## src/rtl/ram_dump_uart.sv

```systemverilog
// ram_dump_uart: streams a region of data RAM out over a UART 8N1 line.
// Each 16-bit word leaves as two frames, high byte first.
module ram_dump_uart #(
  parameter int ADDR_W       = 19,
  parameter int DATA_W       = 16,
  parameter int CLKS_PER_BIT = 434,
  parameter int RD_LATENCY   = 2
) (
  input  logic              clk,
  input  logic              rst,
  input  logic              start,
  input  logic [ADDR_W-1:0] base_addr,
  input  logic [ADDR_W-1:0] length,
  output logic [ADDR_W-1:0] mem_addr,
  output logic              mem_rd,
  input  logic [DATA_W-1:0] mem_q,
  output logic              tx,
  output logic              busy,
  output logic              done
);

  localparam int CW = (CLKS_PER_BIT > 2) ?
                      $clog2(CLKS_PER_BIT) : 1;

  typedef enum logic [2:0] {
    S_IDLE,
    S_READ,
    S_WAIT,
    S_SEND_HI,
    S_SEND_LO,
    S_FIN
  } state_t;

  state_t state;
  state_t state_n;

  logic [ADDR_W-1:0] addr_r;
  logic [ADDR_W-1:0] remaining_r;
  logic [DATA_W-1:0] word_r;
  logic [2:0]        lat_cnt;
  logic [CW-1:0]     clk_cnt;
  logic [3:0]        bit_idx;

  logic              bit_end;
  logic              frame_end;
  logic              last_word;
  logic              sending;
  logic [7:0]        cur_byte;
  logic [9:0]        frame;

  assign bit_end   = clk_cnt == CW'(CLKS_PER_BIT - 1);
  assign frame_end = bit_end && (bit_idx == 4'd9);
  assign last_word = remaining_r == ADDR_W'(1);

  always_ff @(posedge clk or negedge rst) begin
    if (!rst) state <= S_IDLE;
    else      state <= state_n;
  end

  always_comb begin
    state_n = state;
    unique case (state)
      S_IDLE: begin
        if (start) begin
          if (length == '0) state_n = S_FIN;
          else              state_n = S_READ;
        end
      end
      S_READ: state_n = S_WAIT;
      S_WAIT: begin
        if (lat_cnt == 3'd1) state_n = S_SEND_HI;
      end
      S_SEND_HI: begin
        if (frame_end) state_n = S_SEND_LO;
      end
      S_SEND_LO: begin
        if (frame_end) begin
          if (last_word) state_n = S_FIN;
          else           state_n = S_READ;
        end
      end
      S_FIN:   state_n = S_IDLE;
      default: state_n = S_IDLE;
    endcase
  end

  // Datapath: address/length bookkeeping, read latency, bit timing
  always_ff @(posedge clk or negedge rst) begin
    if (!rst) begin
      addr_r      <= '0;
      remaining_r <= '0;
      word_r      <= '0;
      lat_cnt     <= '0;
      clk_cnt     <= '0;
      bit_idx     <= '0;
    end else begin
      unique case (state)
        S_IDLE: begin
          if (start) begin
            addr_r      <= base_addr;
            remaining_r <= length;
          end
        end
        S_READ: begin
          lat_cnt <= 3'(RD_LATENCY);
          clk_cnt <= '0;
          bit_idx <= '0;
        end
        S_WAIT: begin
          lat_cnt <= lat_cnt - 3'd1;
          if (lat_cnt == 3'd1) word_r <= mem_q;
        end
        S_SEND_HI, S_SEND_LO: begin
          if (bit_end) begin
            clk_cnt <= '0;
            if (bit_idx == 4'd9) bit_idx <= '0;
            else                 bit_idx <= bit_idx + 4'd1;
          end else begin
            clk_cnt <= clk_cnt + CW'(1);
          end
          if (state == S_SEND_LO && frame_end) begin
            addr_r      <= addr_r + ADDR_W'(1);
            remaining_r <= remaining_r - ADDR_W'(1);
          end
        end
        default: ;
      endcase
    end
  end

  // Outputs registered from next state so they line up with it
  always_ff @(posedge clk or negedge rst) begin
    if (!rst) begin
      mem_addr <= '0;
      mem_rd   <= 1'b0;
      busy     <= 1'b0;
      done     <= 1'b0;
    end else begin
      mem_rd <= state_n == S_READ;
      done   <= state_n == S_FIN;
      busy   <= (state_n == S_READ)    ||
                (state_n == S_WAIT)    ||
                (state_n == S_SEND_HI) ||
                (state_n == S_SEND_LO);
      if (state_n == S_READ) begin
        if (state == S_IDLE) mem_addr <= base_addr;
        else                 mem_addr <= addr_r + ADDR_W'(1);
      end
    end
  end

  assign sending = (state == S_SEND_HI) ||
                   (state == S_SEND_LO);

  always_comb begin
    cur_byte = word_r[15:8];
    if (state == S_SEND_LO) cur_byte = word_r[7:0];
    frame = {1'b1, cur_byte, 1'b0};
    tx    = 1'b1;
    if (sending) tx = frame[bit_idx];
  end

endmodule

```

## config.mk

```make
export PLATFORM = asap7
export DESIGN_NAME = ram_dump_uart
export DESIGN_NICKNAME = d
export VERILOG_FILES = /design/src/rtl/ram_dump_uart.sv
export SDC_FILE = /design/constraint.sdc
export NUM_CORES = 1
export LEC_CHECK = 0
export BUFFER_PORTS_ARGS = -buffer_cell BUFx2_ASAP7_75t_R
export CORE_MARGIN = 1
export CORE_UTILIZATION = 56
export CORNER = TC
export DETAILED_ROUTE_END_ITERATION = 16
export PLACE_DENSITY = 0.79
export REMOVE_ABC_BUFFERS = 1
export SYNTH_ARGS = -nofsm -noshare
export SYNTH_HDL_FRONTEND = slang
export SYNTH_SLANG_ARGS = --single-unit
```

## constraint.sdc

```tcl
# times in ps, capacitances in fF
create_clock -name clk -period 550 [get_ports clk]
set_clock_uncertainty 20 [all_clocks]
set_input_delay 27.5 -clock clk [delete_from_list [all_inputs] [get_ports clk]]
set_output_delay 27.5 -clock clk [all_outputs]
set_load 2 [all_outputs]
```

==> results.cfg, run 1 <==
[outcome]
status = finished clean

[cts]
worst_setup_hold_path_clk_slew_ps = 27
cts_num_sinks = 95
cts_max_level = 3
numCtsBuffers = 9
worstSkewPairLatency_ps = 66
post-cts-setup-buffers = 0
clockRootBuffer = BUFx4
cts_tree = done
max-clock-path-buffers = 2

[worst_setup_path]
critPathKind = reg2out
worstReg2RegStart = state[1]
critical_path_peak_fanout = 12
cp_slowest_cell = DFFASRHQNx1
critPathRequiredTime_ps = 502
timing.reg2reg.worst_path_depth = 6
crit_path_end_kind = output port
critical_path_buffers_and_inverters = 1
crit_path_start_kind = flop
crit_family = simple AND/OR/NAND/NOR gates
setup.worst_path.start = state[1]
max_stage_delay_ps = 105
critical_path_arrival_ps = 430
timing.critical_path.cells = NAND2x1, NOR2x1, AND3x1, OR5x1, NAND3x1, AO221x1, BUFx2
crit_cells = 7

[yosys]
netlist_area_um2 = 88.2
syn-mean-instance-area_um2 = 0.140
synth_top_cells_by_area = DFFASRHQNx1 41%, AO21x1 7.0%, AOI21x1 6.2%
synth_simple_gate_area_share_pct = 21.2
yosysTopAreaCell = DFFASRHQNx1
combinational_family_with_the_most_area_after_synthesis = compound AO/OA/AOI/OAI gates
netlist_instances = 632
seq_area_frac_synth_pct = 40.8
ys_warn_count = 1
area_fraction_in_compound_gates_after_synthesis_pct = 29.0
synth_xor_area_share_pct = 2.38
yosys.area_share.adder_pct = 0
synth_cell_types = 37
yosys.area.top_type_share_pct = 40.8
synth-seq-cells = 95

[timing]
post-route-worst-setup-slack_ps = 72.4
report.final.hold_viol_count = 0
layout_worst_path_cycle_share_pct = 86.8
finalMaxSlewViolations = 0
maxSlewHeadroom_pct = 43.5
finalSetupViolCount = 0
least_margin_pin_slew_ps = 181
grt_setup_unrepaired = no
final_period_minus_worst_setup_slack_ps = 478
fin_worst_hold_slack_ps = 1.71
timing.fmax_mhz = 2090

[die]
die_height_um = 14.6
std_cell_rows = 46
io_pins = 80
initial_utilization_pct = 56.9
fp.dieArea_um2 = 212
die_width_um = 14.6
core_area_um2 = 155

[grt]
grt_max_degree = 65
global_route.usage.total_pct = 11.6
grt_pass1_wl_um = 3240
first_global_vias = 6850
final_global_route_overflow_total = 0

[worst_hold_path]
origin_of_the_worst_min_delay_path = base_addr[0]
worstHoldPathCells = 4
min-delay-path-class = in2reg

[final_layout]
final.fill_count = 731
fraction_of_layout_instances_using_a_drive_strength_above_1_pct = 37.4
num-nets-final = 978
layout.cells.most_common = BUFx2
num_antenna_cells = 0
area.growth.synth_to_final_pct = 24.9
layout.cells.most_common_list = 223 x BUFx2, 95 x DFFASRHQNx1, 95 x TIEHIx1

[route]
route.vias.total = 7349
postRouteWirelength_um = 1960
detail-route-antenna-nets = 0
drt-pass1-iter-count = 4
wire_per_inst_um = 1.93
vias_cell = 7.23
route.detailed.drc = 0
drt-initial-drc-count = 210

[power_and_ir_drop]
power.total_uw = 839
vdd.ir_drop.worst_mv = 2.60
p_leak_nw = 80.8
power.density_mw_per_mm2 = 7610

[placement]
placement.setup.worst_slack_ps = 98.6
dp_hpwl_um = 1290
port_buffers = 79
routabilityCongestion = 0.568

[flow_run]
timing.max_cap.violations = 0
[report_power, final]
group / switching [mW] / total, mW / internal, mW
sequential: 0.0777 / 0.350 / 0.272
clock: 0.0648 / 0.115 / 0.0501
combinational: 0.180 / 0.373 / 0.194
[area by class of cell]
cell class                      instances  area [um^2]  area share, %
Clock buffer                           14         1.55           1.40
Inverter                               47         2.06           1.87
Multi-Input combinational cell        439         46.3           42.1
Sequential cell                        95         36.0           32.7
Tap cell                               92         2.68           2.43
Tie cell                               95         4.16           3.77
Timing Repair Buffer                  234         17.4           15.8
[worst reg2reg max path, stage delays in order (launching register included)]
cell,delay [ps]
DFFASRHQNx1,105
NAND2x1,55
OR2x2,57
OAI21x1,24
BUFx3,75
OA211x2,99
AOI21x1,15
[cells in the mapped netlist]
cell type	count
AND2x2	23
AND3x1	32
AND4x1	25
AND5x1	5
AO21x1	71
AO221x1	1
AO22x1	4
AO31x2	5
AO32x1	6
AOI21x1	47
AOI22x1	10
BUFx2	46
BUFx3	3
BUFx6f	1
DFFASRHQNx1	95
INVx1	47
NAND2x1	27
NAND3x1	3
NOR2x1	41
NOR3x1	2
OA211x2	10
OA21x2	36
OA222x2	1
OA22x2	1
OA31x2	2
OAI21x1	19
OAI22x1	14
OR2x2	5
OR3x1	15
OR4x1	14
OR4x2	2
OR5x1	4
OR5x2	1
TIEHIx1	1
XNOR2x1	1
XNOR2x2	9
XOR2x2	3
[timing repair]
| item | 4_1_cts | 5_1_grt |
|---|---|---|
| setup endpoints to repair | 0 | 0 |
| hold buffers | 141 | 2 |
| endpoints found under the hold margin | 127 | 2 |
[layer usage]
layer	GRT usage (%)	wire length (um)
M2	25.6	635
M3	24.8	1040
M4	2.87	222
M5	3.13	65
M6	0	0
M7	0	0
[cell families after synthesis]
| logic type | Yosys count |
|---|---|
| simple gates | 199 |
| buf+inv | 97 |
| flops | 95 |
| xor+xnor | 13 |
| other cells | 1 |
| compound gates | 227 |
[worst paths after layout]
check	end	slack, ps
hold / removal	addr_r[0]	2
hold reg to reg	clk_cnt[8]	36
max in group asynchronous	clk_cnt[5]	450
setup / recovery	tx	72
setup reg to reg	addr_r[10]	81
min in group asynchronous	remaining_r[6]	6
[state kept, by name, indices dropped and copies added, names as in the netlist]
name / count
addr_r: 19
mem_addr: 19
remaining_r: 19
word_r: 16
clk_cnt: 9
bit_idx: 4
lat_cnt: 3
state: 3
busy: 1
done: 1
mem_rd: 1
[per-stage QoR]
step | cells | area (um^2) | utilization [%] | setup TNS (ps)
finish | 1016 | 110 | 71.1 | 0
global placement | 859 | 98.1 | 63.3 | 0
floorplan | 676 | 88.6 | - | -905
detailed placement | 859 | 98.1 | 63.3 | 0
CTS | 1014 | 110 | 71.0 | 0
global route | 1016 | 110 | 71.1 | 0
Power figures use the tool's default switching activity.
==> run 2, diff against run 1 <==
PLACE_DENSITY = 0.87   (was 0.79)
==> results.cfg, run 2 (same netlist as run 1, synthesis figures left out) <==
[cts]
cts-hold-fix-buffers = 135
worst_setup_hold_path_clk_slew_ps = 27
cts_num_sinks = 95
cts_resized = 0
numCtsBuffers = 9
clockRootBuffer = BUFx4
max-clock-path-buffers = 2
cts_tree = done
post-cts-setup-buffers = 0
worstSkewPairLatency_ps = 67
cts_max_level = 3

[die]
initial_utilization_pct = 56.9
fp.dieArea_um2 = 212
io_pins = 80
core_area_um2 = 155
die_width_um = 14.6
std_cell_rows = 46
die_height_um = 14.6

[route]
postRouteWirelength_um = 1950
route.detailed.drc = 0
drt-initial-drc-count = 117
wire_per_inst_um = 1.93
route.vias.total = 7337
detail-route-antenna-nets = 0
vias_cell = 7.25
drt-pass1-iter-count = 4

[final_layout]
fin_cells = 1012
layout.cells.most_common = BUFx2
num_antenna_cells = 0
layout.cells.most_common_list = 222 x BUFx2, 95 x DFFASRHQNx1, 95 x TIEHIx1
final.fill_count = 713
final-seq-area_um2 = 36.0
fraction_of_layout_instances_using_a_drive_strength_above_1_pct = 37.2
finish.utilization_pct = 70.9
num-nets-final = 975
leading_registers_by_flop_count = addr_r: 19 flops, mem_addr: 19 flops, remaining_r: 19 flops
area.growth.synth_to_final_pct = 24.4
multi_input_gate_area_um2 = 46.3

[power_and_ir_drop]
internal-power_uw = 509
power.switching_uw = 322
vdd.ir_drop.worst_mv = 2.37
p_clk_share_pct = 12.9
p_leak_nw = 80.2
power.combinational.fraction_pct = 45.0
seq_power_share_pct = 42.1
power.density_mw_per_mm2 = 7570
swShare_pct = 38.8

[grt]
grt_pass1_wl_um = 3190
grt_max_degree = 72
first_global_vias = 6775
global_route.usage.total_pct = 11.4
final_global_route_overflow_total = 0

[placement]
routabilityCongestion = 0.597
place_inst = 857
port_buffers = 79
dp_hpwl_um = 1260

[outcome]
status = finished clean

[timing]
timing.fmax_mhz = 2020
totalNegativeSetupSlack_ps = 0
report.final.hold_viol_count = 0
finalMaxSlewViolations = 0
maxSlewHeadroom_pct = 22.5
layout_worst_path_cycle_share_pct = 89.8
least_margin_pin_slew_ps = 248
grt_setup_unrepaired = no
final_period_minus_worst_setup_slack_ps = 494
finalSetupViolCount = 0

[worst_setup_path]
timing.reg2reg.worst_path_depth = 7
critPathKind = reg2reg
crit_path_start_kind = flop
reg2reg_to = mem_addr[6]
critPathRequiredTime_ps = 588
critical_path_peak_fanout = 21
crit_path_end_kind = flop
worstReg2RegStart = state[1]
critical_path_arrival_ps = 532
reg2reg_slack_ps = 56

[worst_hold_path]
min-delay-path-class = in2reg
origin_of_the_worst_min_delay_path = base_addr[10]
worstHoldPathCells = 5
holdPathEnd = addr_r[10]

[flow_run]
timing.max_cap.violations = 0
run 2: cell count changes in the layout (fill, tap and decap cells not counted):
cell	previous run	this run
BUFx3	12	8
BUFx6f	1	3
BUFx10	2	1
BUFx2	223	222
BUFx8	1	0
INVx3	0	1
run 2: cell type report:
| type | count | area share, % |
|---|---|---|
| clock buffer | 12 | 1.16 |
| inverter | 47 | 1.87 |
| multi-input combinational | 439 | 42.2 |
| tap | 92 | 2.44 |
| sequential | 95 | 32.8 |
| timing repair buffer | 231 | 15.6 |
| tie | 95 | 3.79 |
| clock inverter | 1 | 0.0664 |
run 2: power groups by stage:
stage	combinational, mW	clock [mW]	sequential [mW]
5_1_grt	0.391	0.113	0.355
2_1_floorplan	0.268	0	0.344
3_5_place_dp	0.325	0	0.354
3_3_place_gp	0.319	0	0.352
4_1_cts	0.368	0.106	0.348
6_report	0.374	0.107	0.350
run 2: how the worst max path moves through the flow:
stage,startpoint,to,slack (ps),depth (start not counted)
after floorplan,bit_idx[0],mem_addr[14],-48,6
after global placement,state[1],mem_addr[5],80,7
after detailed placement,state[1],mem_addr[6],72,7
after CTS,state[1],mem_addr[6],66,7
after global routing,state[1],tx,46,7
final,state[1],mem_addr[6],56,7
run 2: through the flow:
step	instance area (um^2)	setup slack, ps	hold slack, ps	total power [mW]
6_report	110	55.9	3.08	0.831
5_1_grt	110	46.4	0.133	0.859
4_1_cts	109	66.2	0.117	0.823
3_5_place_dp	98.1	72.0	32.3	0.679
3_3_place_gp	98.1	80.3	32.1	0.671
2_1_floorplan	88.6	-48.3	-13.7	0.612
run 2: worst max-delay path: stages (launching register included):
cell and delay, ps:
DFFASRHQNx1 106, AND3x1 80, NAND2x1 32, OR4x1 40, OA31x2 61, NAND3x1 74, BUFx3 50, AOI21x1 14
run 2: per-layer routing:
layer	vias up	GRT usage [%]	wire length, um
M1	2728	-	-
M4	55	2.40	230
M2	3969	25.1	626
M3	585	25.1	1050
M5	0	2.78	46
M6	0	0	0
M7	-	0	0
==> run 3, diff against run 2 <==
PLACE_DENSITY = 0.86   (was 0.87)
==> results.cfg, run 3 (same netlist as run 1, synthesis figures left out) <==
[worst_setup_path]
crit_path_end_kind = output port
critical_path_arrival_ps = 438
timing.critical_path.cells = NAND2x1, OR2x2, AND2x2, AO221x1, BUFx2
max_stage_delay_ps = 104
worstReg2RegStart = state[1]
critPathKind = reg2out
critical_path_peak_fanout = 32
crit_path_start_kind = flop
critPathRequiredTime_ps = 502
setup.worst_path.start = state[1]
timing.reg2reg.worst_path_depth = 8
cp_slowest_cell = DFFASRHQNx1

[timing]
finalSetupViolCount = 0
least_margin_pin_slew_ps = 241
layout_worst_path_cycle_share_pct = 88.3
report.final.hold_viol_count = 0
timing.fmax_mhz = 2060
maxSlewHeadroom_pct = 24.7
totalNegativeSetupSlack_ps = 0
final_period_minus_worst_setup_slack_ps = 486
finalMaxSlewViolations = 0
grt_setup_unrepaired = no

[placement]
placed_cell_area_um2 = 98.2
place_inst = 859
dp_hpwl_um = 1300
port_buffers = 79
routabilityCongestion = 0.588

[cts]
post-cts-setup-buffers = 0
clockRootBuffer = BUFx4
cts_resized = 0
max-clock-path-buffers = 2
cts_num_sinks = 95
numCtsBuffers = 9
cts_max_level = 3
worstSkewPairLatency_ps = 67
cts-hold-fix-buffers = 137
worst_setup_hold_path_clk_slew_ps = 27
cts_tree = done

[die]
die_height_um = 14.6
die_width_um = 14.6
initial_utilization_pct = 56.9
std_cell_rows = 46
io_pins = 80
fp.dieArea_um2 = 212
core_area_um2 = 155

[final_layout]
area.growth.synth_to_final_pct = 25.0
fraction_of_layout_instances_using_a_drive_strength_above_1_pct = 37.4
num-nets-final = 977
num_antenna_cells = 0
leading_registers_by_flop_count = addr_r: 19 flops, mem_addr: 19 flops, remaining_r: 19 flops
fin_cells = 1016
layout.cells.most_common = BUFx2
layout.cells.most_common_list = 221 x BUFx2, 95 x DFFASRHQNx1, 95 x TIEHIx1
finish.utilization_pct = 71.2
final.fill_count = 702
layout.cell_area.non_filler_um2 = 110

[worst_hold_path]
origin_of_the_worst_min_delay_path = base_addr[6]
worstHoldPathCells = 5
min-delay-path-class = in2reg

[power_and_ir_drop]
power.density_mw_per_mm2 = 7680
power.combinational.fraction_pct = 44.4
internal-power_uw = 519
power.total_uw = 847
power.switching_uw = 328
seq_power_share_pct = 41.4
swShare_pct = 38.7
p_clk_share_pct = 14.1
vdd.ir_drop.worst_mv = 2.85
p_leak_nw = 81.0

[grt]
grt_pass1_wl_um = 3270
global_route.usage.total_pct = 11.9
first_global_vias = 6919
grt_max_degree = 54
final_global_route_overflow_total = 0

[route]
route.vias.total = 7471
postRouteWirelength_um = 2060
wire_per_inst_um = 2.02
drt-initial-drc-count = 185
m3WireLength_um = 1080
m4_length_um = 275
drt-pass1-iter-count = 4
vias_cell = 7.35
route.top_layer_used = M5
route.detailed.drc = 0
wl_m2_um = 624
detail-route-antenna-nets = 0

[flow_run]
timing.max_cap.violations = 0

[outcome]
status = finished clean
run 3: changes by cell type in the layout (fill, tap and decap cells not counted):
| cell | change |
|---|---|
| INVx4 | +1 |
| BUFx8 | +2 |
| BUFx3 | +3 |
| BUFx2 | -1 |
| BUFx6f | -1 |
run 3: layout make-up:
cell class | count | area, um^2 | area share [%]
Multi-Input combinational cell | 439 | 46.3 | 42.0
Sequential cell | 95 | 36.0 | 32.7
Timing Repair Buffer | 233 | 17.3 | 15.7
Tie cell | 95 | 4.16 | 3.77
Tap cell | 92 | 2.68 | 2.43
Inverter | 47 | 2.06 | 1.86
Clock buffer | 13 | 1.55 | 1.40
Clock inverter | 2 | 0.160 | 0.145
run 3: worst max-delay path, delay by kind of cell (launching register included):
family | cells | cell delay, ps
simple gates | 3 | 194
flops | 1 | 104
compound gates | 1 | 47
buf+inv | 1 | 23
run 3: final timing paths:
| check | slack [ps] | end |
|---|---|---|
| worst max-delay path | 64 | tx |
| worst min-delay path | 5 | addr_r[6] |
| worst max register to register | 86 | addr_r[5] |
| worst min register to register | 37 | clk_cnt[8] |
| max in group asynchronous | 407 | remaining_r[14] |
| min in group asynchronous | 12 | word_r[3] |
run 3: layer usage:
| layer | vias to the layer above | track usage, % |
|---|---|---|
| M1 | 2733 | - |
| M2 | 4031 | 25.6 |
| M3 | 631 | 25.2 |
| M4 | 76 | 3.25 |
| M5 | 0 | 3.70 |
| M6 | 0 | 0 |
| M7 | - | 0 |
run 3: through the flow:
step,setup WS (ps),hold WS (ps)
global placement,108,32.1
global route,40.0,2.92
finish,64.5,5.20
CTS,60.3,0.215
floorplan,-48.3,-13.7
detailed placement,99.3,32.3
run 3: power by group through the flow:
stage,clock (mW),sequential [mW],combinational (mW)
2_1_floorplan,0,0.344,0.268
3_3_place_gp,0,0.352,0.318
3_5_place_dp,0,0.355,0.326
4_1_cts,0.120,0.349,0.369
5_1_grt,0.127,0.356,0.392
6_report,0.120,0.351,0.376
